<file path="src/rtl/turn_signal_sequencer_pkg.sv">
// -----------------------------------------------------------------------------
// turn_signal_sequencer_pkg
//
// Shared definitions for the tail-light sequencer:
//   - state_t      : controller states (IDLE, LEFT, RIGHT, HAZARD, ERROR)
//   - lamp pattern constants for the left and right banks
//   - HEX2 seven-segment codes (active-low) for "E" and blank
//   - helper functions that map a 2-bit phase onto a bank pattern
// -----------------------------------------------------------------------------
package turn_signal_sequencer_pkg;

  typedef enum logic [2:0] {
    ST_IDLE   = 3'd0,
    ST_LEFT   = 3'd1,
    ST_RIGHT  = 3'd2,
    ST_HAZARD = 3'd3,
    ST_ERROR  = 3'd4
  } state_t;

  localparam logic [2:0] LAMPS_OFF = 3'b000;
  localparam logic [2:0] LAMPS_ON  = 3'b111;

  // Left bank: bit0 is the innermost lamp, so the sweep grows from bit0 up.
  localparam logic [2:0] LEFT_PAT_P0 = 3'b001;
  localparam logic [2:0] LEFT_PAT_P1 = 3'b011;
  localparam logic [2:0] LEFT_PAT_P2 = 3'b111;
  localparam logic [2:0] LEFT_PAT_P3 = 3'b000;

  // Right bank: bit2 is the innermost lamp, so the sweep grows from bit2 down.
  localparam logic [2:0] RIGHT_PAT_P0 = 3'b100;
  localparam logic [2:0] RIGHT_PAT_P1 = 3'b110;
  localparam logic [2:0] RIGHT_PAT_P2 = 3'b111;
  localparam logic [2:0] RIGHT_PAT_P3 = 3'b000;

  // Active-low seven-segment codes.
  localparam logic [6:0] HEX_ERROR = 7'b0000110;
  localparam logic [6:0] HEX_BLANK = 7'b1111111;

  function automatic logic [2:0] left_pattern(input logic [1:0] phase);
    logic [2:0] pat;
    case (phase)
      2'd0:    pat = LEFT_PAT_P0;
      2'd1:    pat = LEFT_PAT_P1;
      2'd2:    pat = LEFT_PAT_P2;
      default: pat = LEFT_PAT_P3;
    endcase
    return pat;
  endfunction

  function automatic logic [2:0] right_pattern(input logic [1:0] phase);
    logic [2:0] pat;
    case (phase)
      2'd0:    pat = RIGHT_PAT_P0;
      2'd1:    pat = RIGHT_PAT_P1;
      2'd2:    pat = RIGHT_PAT_P2;
      default: pat = RIGHT_PAT_P3;
    endcase
    return pat;
  endfunction

  // States in which the phase counter is allowed to advance.
  function automatic logic is_sequencing(input state_t st);
    return (st == ST_LEFT) || (st == ST_RIGHT) || (st == ST_HAZARD);
  endfunction

endpackage

</file>
<file path="src/rtl/turn_signal_sequencer_blink_prescaler.sv">
// -----------------------------------------------------------------------------
// turn_signal_sequencer_blink_prescaler
//
// Free-running divider that produces a single-cycle tick once every TICK_DIV
// clocks. The count runs 0..TICK_DIV-1 and wraps; tick is high while the count
// sits at TICK_DIV-1. A synchronous clear restarts the count at 0 so that the
// first blink step after a state change lasts a full TICK_DIV clocks.
//
// Ports:
//   clk  - system clock
//   rst  - asynchronous active-high reset (count -> 0)
//   clr  - synchronous clear (count -> 0 on the next edge)
//   tick - high during the last clock of each TICK_DIV period
// -----------------------------------------------------------------------------
module turn_signal_sequencer_blink_prescaler #(
  parameter int TICK_DIV = 25000000,
  parameter int CNT_W    = 25
) (
  input  logic clk,
  input  logic rst,
  input  logic clr,
  output logic tick
);

  localparam logic [CNT_W-1:0] LP_LAST = CNT_W'(TICK_DIV - 1);
  localparam logic [CNT_W-1:0] LP_ONE  = CNT_W'(1);

  logic [CNT_W-1:0] r_count;
  logic             w_at_last;

  assign w_at_last = (r_count == LP_LAST);
  assign tick      = w_at_last;

  always_ff @(posedge clk or posedge rst) begin
    if (rst) begin
      r_count <= '0;
    end else if (clr || w_at_last) begin
      r_count <= '0;
    end else begin
      r_count <= r_count + LP_ONE;
    end
  end

endmodule

</file>
<file path="src/rtl/turn_signal_sequencer.sv">
// -----------------------------------------------------------------------------
// turn_signal_sequencer
//
// Sequences the 3-lamp left/right tail-light banks and arbitrates between
// turn, hazard and brake requests. A blink prescaler paces the lamp phases
// at TICK_DIV clocks per step. Conflicting turn requests show "E" on HEX2.
//
// Ports:
//   clk        - system clock, all state changes on the rising edge
//   rst        - asynchronous active-high reset
//   left       - left-turn request (level)
//   right      - right-turn request (level)
//   hazard     - hazard request (level), highest priority
//   brake      - brake pedal (level), overlays non-sequencing banks
//   leftLight  - left bank, bit0 innermost .. bit2 outermost (registered)
//   rightLight - right bank, bit2 innermost .. bit0 outermost (registered)
//   HEX2       - active-low seven-segment, "E" in ERROR else blank (registered)
//   busy       - high whenever the state is not IDLE (registered)
//
// All outputs are computed from the next state/phase and registered, so the
// response to inputs sampled at edge n is visible right after edge n.
// -----------------------------------------------------------------------------
module turn_signal_sequencer #(
  parameter int TICK_DIV = 25000000,
  parameter int CNT_W    = 25
) (
  input  logic       clk,
  input  logic       rst,
  input  logic       left,
  input  logic       right,
  input  logic       hazard,
  input  logic       brake,
  output logic [2:0] leftLight,
  output logic [2:0] rightLight,
  output logic [6:0] HEX2,
  output logic       busy
);

  import turn_signal_sequencer_pkg::*;

  state_t     r_state;
  state_t     w_target;
  state_t     w_state_next;
  logic [1:0] r_phase;
  logic [1:0] w_phase_next;
  logic       w_state_change;
  logic       w_tick;

  logic [2:0] r_left_light;
  logic [2:0] r_right_light;
  logic [6:0] r_hex2;
  logic       r_busy;
  logic [2:0] w_left_next;
  logic [2:0] w_right_next;
  logic [6:0] w_hex_next;
  logic       w_busy_next;

  // ---------------------------------------------------------------------------
  // Blink-rate prescaler; restarted on every state change.
  // ---------------------------------------------------------------------------
  turn_signal_sequencer_blink_prescaler #(
    .TICK_DIV (TICK_DIV),
    .CNT_W    (CNT_W)
  ) u_blink_prescaler (
    .clk  (clk),
    .rst  (rst),
    .clr  (w_state_change),
    .tick (w_tick)
  );

  // ---------------------------------------------------------------------------
  // Request arbitration, evaluated every cycle in priority order.
  // ---------------------------------------------------------------------------
  always_comb begin
    w_target = ST_IDLE;
    if (hazard) begin
      w_target = ST_HAZARD;
    end else if (left && right) begin
      w_target = ST_ERROR;
    end else if (left) begin
      w_target = ST_LEFT;
    end else if (right) begin
      w_target = ST_RIGHT;
    end
  end

  // ---------------------------------------------------------------------------
  // Next state and phase.
  // A direct swap between the two turn directions is not allowed: the
  // controller parks in IDLE for one cycle so the old bank visibly goes dark
  // before the other bank starts its sweep.
  // ---------------------------------------------------------------------------
  always_comb begin
    w_state_next = w_target;
    if ((r_state == ST_LEFT) && (w_target == ST_RIGHT)) begin
      w_state_next = ST_IDLE;
    end else if ((r_state == ST_RIGHT) && (w_target == ST_LEFT)) begin
      w_state_next = ST_IDLE;
    end

    w_state_change = (w_state_next != r_state);

    // A state change outranks a coincident tick: the new state starts at
    // phase 0 with a freshly cleared prescaler.
    w_phase_next = r_phase;
    if (w_state_change) begin
      w_phase_next = 2'd0;
    end else if (w_tick && is_sequencing(r_state)) begin
      w_phase_next = r_phase + 2'd1;
    end
  end

  // ---------------------------------------------------------------------------
  // Output decode from the next state/phase, including the brake overlay.
  // The overlay lights any bank that is not currently sweeping a turn; the
  // hazard flasher owns both banks and ignores the brake entirely.
  // ---------------------------------------------------------------------------
  always_comb begin
    w_left_next  = LAMPS_OFF;
    w_right_next = LAMPS_OFF;
    w_hex_next   = HEX_BLANK;
    w_busy_next  = (w_state_next != ST_IDLE);

    case (w_state_next)
      ST_LEFT: begin
        w_left_next = left_pattern(w_phase_next);
        if (brake) begin
          w_right_next = LAMPS_ON;
        end
      end
      ST_RIGHT: begin
        w_right_next = right_pattern(w_phase_next);
        if (brake) begin
          w_left_next = LAMPS_ON;
        end
      end
      ST_HAZARD: begin
        // Even phases on, odd phases off: a TICK_DIV-clock on/off flash.
        if (!w_phase_next[0]) begin
          w_left_next  = LAMPS_ON;
          w_right_next = LAMPS_ON;
        end
      end
      ST_ERROR: begin
        w_hex_next = HEX_ERROR;
        if (brake) begin
          w_left_next  = LAMPS_ON;
          w_right_next = LAMPS_ON;
        end
      end
      default: begin
        if (brake) begin
          w_left_next  = LAMPS_ON;
          w_right_next = LAMPS_ON;
        end
      end
    endcase
  end

  // ---------------------------------------------------------------------------
  // State, phase and output registers.
  // ---------------------------------------------------------------------------
  always_ff @(posedge clk or posedge rst) begin
    if (rst) begin
      r_state       <= ST_IDLE;
      r_phase       <= 2'd0;
      r_left_light  <= LAMPS_OFF;
      r_right_light <= LAMPS_OFF;
      r_hex2        <= HEX_BLANK;
      r_busy        <= 1'b0;
    end else begin
      r_state       <= w_state_next;
      r_phase       <= w_phase_next;
      r_left_light  <= w_left_next;
      r_right_light <= w_right_next;
      r_hex2        <= w_hex_next;
      r_busy        <= w_busy_next;
    end
  end

  assign leftLight  = r_left_light;
  assign rightLight = r_right_light;
  assign HEX2       = r_hex2;
  assign busy       = r_busy;

endmodule

</file>
<file path="config.mk">
export PLATFORM = ihp-sg13g2
export DESIGN_NAME = turn_signal_sequencer
export DESIGN_NICKNAME = d
export VERILOG_FILES = /design/src/rtl/turn_signal_sequencer_pkg.sv /design/src/rtl/turn_signal_sequencer_blink_prescaler.sv /design/src/rtl/turn_signal_sequencer.sv
export SDC_FILE = /design/constraint.sdc
export NUM_CORES = 1
export LEC_CHECK = 0
export BUFFER_PORTS_ARGS = -buffer_cell sg13g2_buf_2
export CAP_MARGIN = 40
export CORE_MARGIN = 25
export CORE_UTILIZATION = 25
export CTS_CLUSTER_SIZE = 4
export DETAILED_ROUTE_END_ITERATION = 16
export PLACE_DENSITY_LB_ADDON = 0.25
export SETUP_SLACK_MARGIN = 0.02
export SYNTH_ARGS = -nofsm -noshare
export SYNTH_HDL_FRONTEND = slang
export SYNTH_SLANG_ARGS = --single-unit
</file>
<file path="constraint.sdc">
create_clock -name clk -period 1.59 [get_ports clk]
set_input_delay 0.3975 -clock clk [delete_from_list [all_inputs] [get_ports clk]]
set_output_delay 0.3975 -clock clk [all_outputs]
set_load 0.02 [all_outputs]
</file>
==> impl_metrics.ini, run 1 <==
[global_routing]
grt_max_degree = 9
grt_pass1_wl_um = 8524
grt_overflow = 0
gr-usage-all-layers = 0.02712
grt_pass1_vias = 1401
grt_antenna_before_repair = 0

[sta]
finalSetupViolations = 0
holdWs_ns = 0.3208
drv_fanout = 0
layout_min_cycle_time_ns = 1.447
hold_violations = 0
setup-tns-final_ns = 0
slew_headroom = 0.8942
final_max_slew_viol_count = 0
post-route-period-util = 0.9103
max_freq_ghz = 0.6909
tightestPinTransition_ns = 0.2652
finClkSkew_ns = 0.003941
rsz0062_at_grt = no

[worst_setup_path]
timing.rr.start = u_blink_prescaler.r_count[0]
crit_type = reg -> reg
critical_path_arrival_ns = 1.55
crit_start = u_blink_prescaler.r_count[0]
crit_path_end_kind = flip-flop
critPathMaxFanout = 6
cp.required_ns = 1.69
startpoint_type = flip-flop

[clocking]
h-tree-depth = 3
clock_path_buffers = 2
cts_setup_buffers = 0
worstSkewPairLatency_ns = 0.22
ctsHoldBuffers = 0
cts_root_buf = buf_4
cts_sinks = 38
path_clk_slew_ns = 0.04
numCtsBuffers = 9
cts_resized = 0
cts_tree = built

[hold_path]
hold_start = u_blink_prescaler.r_count[0]
hp-class = reg -> reg

[floorplan]
nWellTaps = 0
num_io_pins = 20
core_um2 = 13340
dieHeight_um = 168.0
die_x_um = 168.0
die-area_um2 = 28240
rows = 30
start_util = 0.2612

[synth]
synth_cell_types = 28
synthTopCellsByArea = dfrbpq_1 (53%), nor2_1 (7.7%), xnor2_1 (6.3%)
ys.warnings.count = 1
yosysTopAreaCell = dfrbpq_1
avgSynthCellArea_um2 = 16.91
synth_top_area_share = 0.5344
yosysSeqAreaShare = 0.5344
synth_area_um2 = 3484
postSynth.topFlopCell = dfrbpq_1
synth_cells = 206
synth-seq-cells = 38

[routing]
antenna_left = 0
vias = 1389
drc = 0
metal3_length_um = 2462
drt_iter0_drc = 27
wl_metal2_um = 2712
dr.pass1.iters = 4
wirelength_um = 5207
viasPerCell = 5.740
wire_per_inst_um = 21.52
routed-wl-metal4_um = 32

[placed_design]
io_buffers = 17
finalWeightedCongestion = 0.5050
dp.final_hpwl_um = 4056

[finish]
fill_cells = 903
layout-drive-gt1-share = 0.1281
final_common_cell = dfrbpq_1
area_growth_pct = 10.05
final_cell_mix = dfrbpq_1 (38), nor2_1 (37), nand2_1 (19), buf_2 (19), buf_1 (16)
regArea_um2 = 1862
finalNetCount = 248
multi_input_area_um2 = 1468
postLayoutCoreUtil = 0.2875
n_antenna_cell = 0

[power_and_ir_drop]
power.density_nw_per_um2 = 476.9
ir_drop_mv = 5.098
p_leak_nw = 604.2
total_power_mw = 1.828

[flow_run]
maxCapViolations = 0

[outcome]
status = finished clean
synthesized netlist by cell type (all sizes together), types with 2 or more instances:
cell type  count
a21o           5
a21oi          3
o21ai          4
or4            2
inv           11
buf           11
nand2         19
xor2          13
and4           3
nor4           4
nand3          4
nor2b          5
dfrbpq        38
nor3           7
and2           7
nand2b         4
nand4          7
xnor2         15
nor2          37
a22oi          2
through the flow:
stage                     std cells  instance area [um2]  setup WS, ns
final                           242                 3834        0.1426
after detailed placement        229                 3676       0.03649
after global routing            242                 3834       0.02518
after global placement          229                 3676       0.07997
after floorplan                 207                 3491        0.1782
after CTS                       240                 3818        0.1126
final cells by class:
cell class	instances	area share
Timing Repair Buffer	35	0.07525
Multi-Input combinational cell	145	0.3829
Clock buffer	9	0.03407
Clock inverter	2	0.002840
Inverter	11	0.01562
Tie cell	2	0.003786
Sequential cell	38	0.4856
state kept, by name (all words and copies together), names as in the netlist:
signal,count
r_phase,2
leftLight,3
HEX2,1
r_state,3
busy,1
u_blink_prescaler.r_count,25
rightLight,3
final timing paths:
| check | to | slack (ns) | depth (start not counted) |
|---|---|---|---|
| max | u_blink_prescaler.r_count[21] | 0.14 | 7 |
| min | u_blink_prescaler.r_count[0] | 0.32 | 1 |
| max reg2reg | u_blink_prescaler.r_count[21] | 0.14 | 7 |
| min reg2reg | u_blink_prescaler.r_count[0] | 0.32 | 1 |
| max in group asynchronous | r_state[0] | 0.79 | 3 |
| min in group asynchronous | u_blink_prescaler.r_count[5] | 0.52 | 2 |
cells by family after synthesis:
group                  after synthesis  share of synthesized area
AO/OA/AOI/OAI                       15                    0.04685
XOR/XNOR                            28                     0.1167
buffers and inverters               22                    0.04219
flip-flops                          38                     0.5344
multiplexers                         1                   0.005729
other                                1                   0.002083
AND/OR/NAND/NOR                    101                     0.2521
critical path, cell delays in order, from the launching register on:
cell and delay, ns:
dfrbpq_1 0.23, and4_1 0.26, and4_2 0.25, nand4_1 0.14
buf_1 0.15, nor3_1 0.15, xnor2_1 0.12, nor2_1 0.04
power breakdown:
part | total [mW] | switching (mW) | internal, mW
Combinational | 0.102 | 0.0646 | 0.0373
Sequential | 1.31 | 0.00761 | 1.30
Clock | 0.420 | 0.208 | 0.211
Total | 1.83 | 0.281 | 1.55
metal layers:
layer | vias up | part of all wire | GRT usage
Metal1 | 772 | - | -
Metal2 | 605 | 0.52 | 0.06285
Metal3 | 12 | 0.47 | 0.04717
Metal4 | 0 | 0.0061 | 0
Metal5 | - | 0 | 0
No activity file was read; power rests on OpenSTA's default activity.
==> run 2, diff against run 1 <==
--- a/config.mk
+++ b/config.mk
@@ -8,11 +8,12 @@
 export BUFFER_PORTS_ARGS = -buffer_cell sg13g2_buf_2
 export CAP_MARGIN = 40
 export CORE_MARGIN = 25
-export CORE_UTILIZATION = 25
+export CORE_UTILIZATION = 58
 export CTS_CLUSTER_SIZE = 4
 export DETAILED_ROUTE_END_ITERATION = 16
 export PLACE_DENSITY_LB_ADDON = 0.25
 export SETUP_SLACK_MARGIN = 0.02
+export SLEW_MARGIN = 40
 export SYNTH_ARGS = -nofsm -noshare
 export SYNTH_HDL_FRONTEND = slang
 export SYNTH_SLANG_ARGS = --single-unit
==> impl_metrics.ini, run 2 (synthesized netlist as in run 1, its figures left out) <==
[sta]
tightestPinTransition_ns = 0.2555
layout_min_cycle_time_ns = 1.445
final_max_slew_viol_count = 0
drv_fanout = 0
post-route-period-util = 0.9087
slew_headroom = 0.8981
hold_violations = 0
finalSetupViolations = 0
holdWs_ns = 0.3161
max_freq_ghz = 0.6921
finClkSkew_ns = 0.005066
setup-tns-final_ns = 0
rsz0062_at_grt = no

[global_routing]
grt_pass1_vias = 1425
use_metal2 = 0.1237
busiest_layer = Metal2
grt_antenna_before_repair = 0
grt_max_degree = 9
grt.metal4_usage = 0
grt_overflow = 0
grtUsagemetal3 = 0.06916
gr-usage-all-layers = 0.04658
grt_pass1_wl_um = 8330

[placed_design]
finalWeightedCongestion = 0.5251
io_buffers = 17
dp.final_hpwl_um = 4018

[finish]
final_cell_mix = dfrbpq_1 (38), nor2_1 (37), buf_2 (20)
postLayoutCoreUtil = 0.6544
largest_reg_flops = 25
final_common_cell = dfrbpq_1
n_antenna_cell = 0
layout-drive-gt1-share = 0.1350
area_growth_pct = 9.062
fill_cells = 292
top_register = u_blink_prescaler.r_count
finalNetCount = 243

[routing]
wire_per_inst_um = 21.84
drt_iter0_drc = 99
vias = 1422
viasPerCell = 6.000
wirelength_um = 5176
drc = 0
dr.pass1.iters = 4
antenna_left = 0

[floorplan]
dieHeight_um = 127.5
core_um2 = 5806
nWellTaps = 0
die-area_um2 = 16260
start_util = 0.6000
num_io_pins = 20
die_x_um = 127.5
rows = 20

[clocking]
path_clk_slew_ns = 0.04
clock_path_buffers = 2
cts_tree = built
worstSkewPairLatency_ns = 0.22
ctsHoldBuffers = 0
cts_root_buf = buf_4
numCtsBuffers = 9
cts_sinks = 38
h-tree-depth = 3

[outcome]
status = finished clean

[worst_setup_path]
crit_start = u_blink_prescaler.r_count[0]
crit_path_end_kind = flip-flop
crit_family = simple AND/OR/NAND/NOR gates
reg2reg_slack_ns = 0.15
crit_type = reg -> reg
r2r-end = u_blink_prescaler.r_count[22]
crit_cells = 6
startpoint_type = flip-flop
critPathMaxFanout = 6
timing.rr.start = u_blink_prescaler.r_count[0]
crit_end = u_blink_prescaler.r_count[22]
cp_slowest_cell = and4_1
path_buf_inv = 0
crit_path_cell_trace = and4_1 -> and4_2 -> nand4_1 -> nor3_1 -> xnor2_1 -> nor2_1
cp.required_ns = 1.69
critPathMaxStageDelay_ns = 0.27
critical_path_arrival_ns = 1.54
rr_worst_depth = 6

[hold_path]
hp-class = reg -> reg

[power_and_ir_drop]
switching_share = 0.1521
pwr-share-seq = 0.717
clkPwrFrac = 0.228
power_frac_comb = 0.055
ir_drop_mv = 13.04
switching_power_uw = 277.4
power.density_nw_per_um2 = 479.9
p_leak_nw = 141.3
p_int_mw = 1.546

[flow_run]
maxCapViolations = 0
==> run 2: changes by cell type in the layout (fill, tap and decap cells not counted) <==
| cell | before | now |
|---|---|---|
| buf_1 | 16 | 10 |
| buf_2 | 19 | 20 |
==> run 2: per-layer routing <==
| metal | part of all wire | wire, um |
|---|---|---|
| Metal5 | 0 | 0 |
| Metal3 | 0.43 | 2215 |
| Metal2 | 0.55 | 2860 |
| Metal4 | 0.019 | 100 |
==> run 2: worst min-delay path by stage <==
stage / start / end / cells after the start
after floorplan: u_blink_prescaler.r_count[0] / u_blink_prescaler.r_count[0] / 1
after global placement: u_blink_prescaler.r_count[0] / u_blink_prescaler.r_count[0] / 1
final: u_blink_prescaler.r_count[0] / u_blink_prescaler.r_count[0] / 1
after detailed placement: u_blink_prescaler.r_count[0] / u_blink_prescaler.r_count[0] / 1
after CTS: u_blink_prescaler.r_count[0] / u_blink_prescaler.r_count[0] / 1
after global routing: u_blink_prescaler.r_count[0] / u_blink_prescaler.r_count[0] / 1
==> run 2: area by class of cell <==
cell class,instances,area (um2),share of cell area
timing repair buffer,30,254.0,0.06686
sequential,38,1862,0.4900
inverter,11,59.88,0.01576
tie,2,14.52,0.003820
clock buffer,9,130.6,0.03438
clock inverter,2,10.89,0.002865
multi-input combinational,145,1468,0.3863
==> run 2: power by group through the flow <==
stage | clock (mW) | sequential (mW) | combinational, mW
floorplan | 0 | 1.33 | 0.0577
global placement | 0 | 1.32 | 0.0984
detailed placement | 0 | 1.32 | 0.102
CTS | 0.430 | 1.31 | 0.103
global route | 0.469 | 1.31 | 0.112
finish | 0.415 | 1.31 | 0.101
==> run 2: per-stage QoR <==
stage | std cells | power [mW] | area [um2] | setup slack [ns]
final | 237 | 1.823 | 3799 | 0.1452
after global routing | 237 | 1.888 | 3799 | 0.02042
after CTS | 236 | 1.839 | 3790 | 0.1493
after detailed placement | 225 | 1.424 | 3649 | 0.08425
after global placement | 225 | 1.419 | 3649 | 0.1397
after floorplan | 207 | 1.386 | 3491 | 0.1782
==> run 2: what timing repair did <==
action	in CTS	in global routing
setup endpoints to repair	0	17
setup buffers	0	1
gates resized for setup	0	0
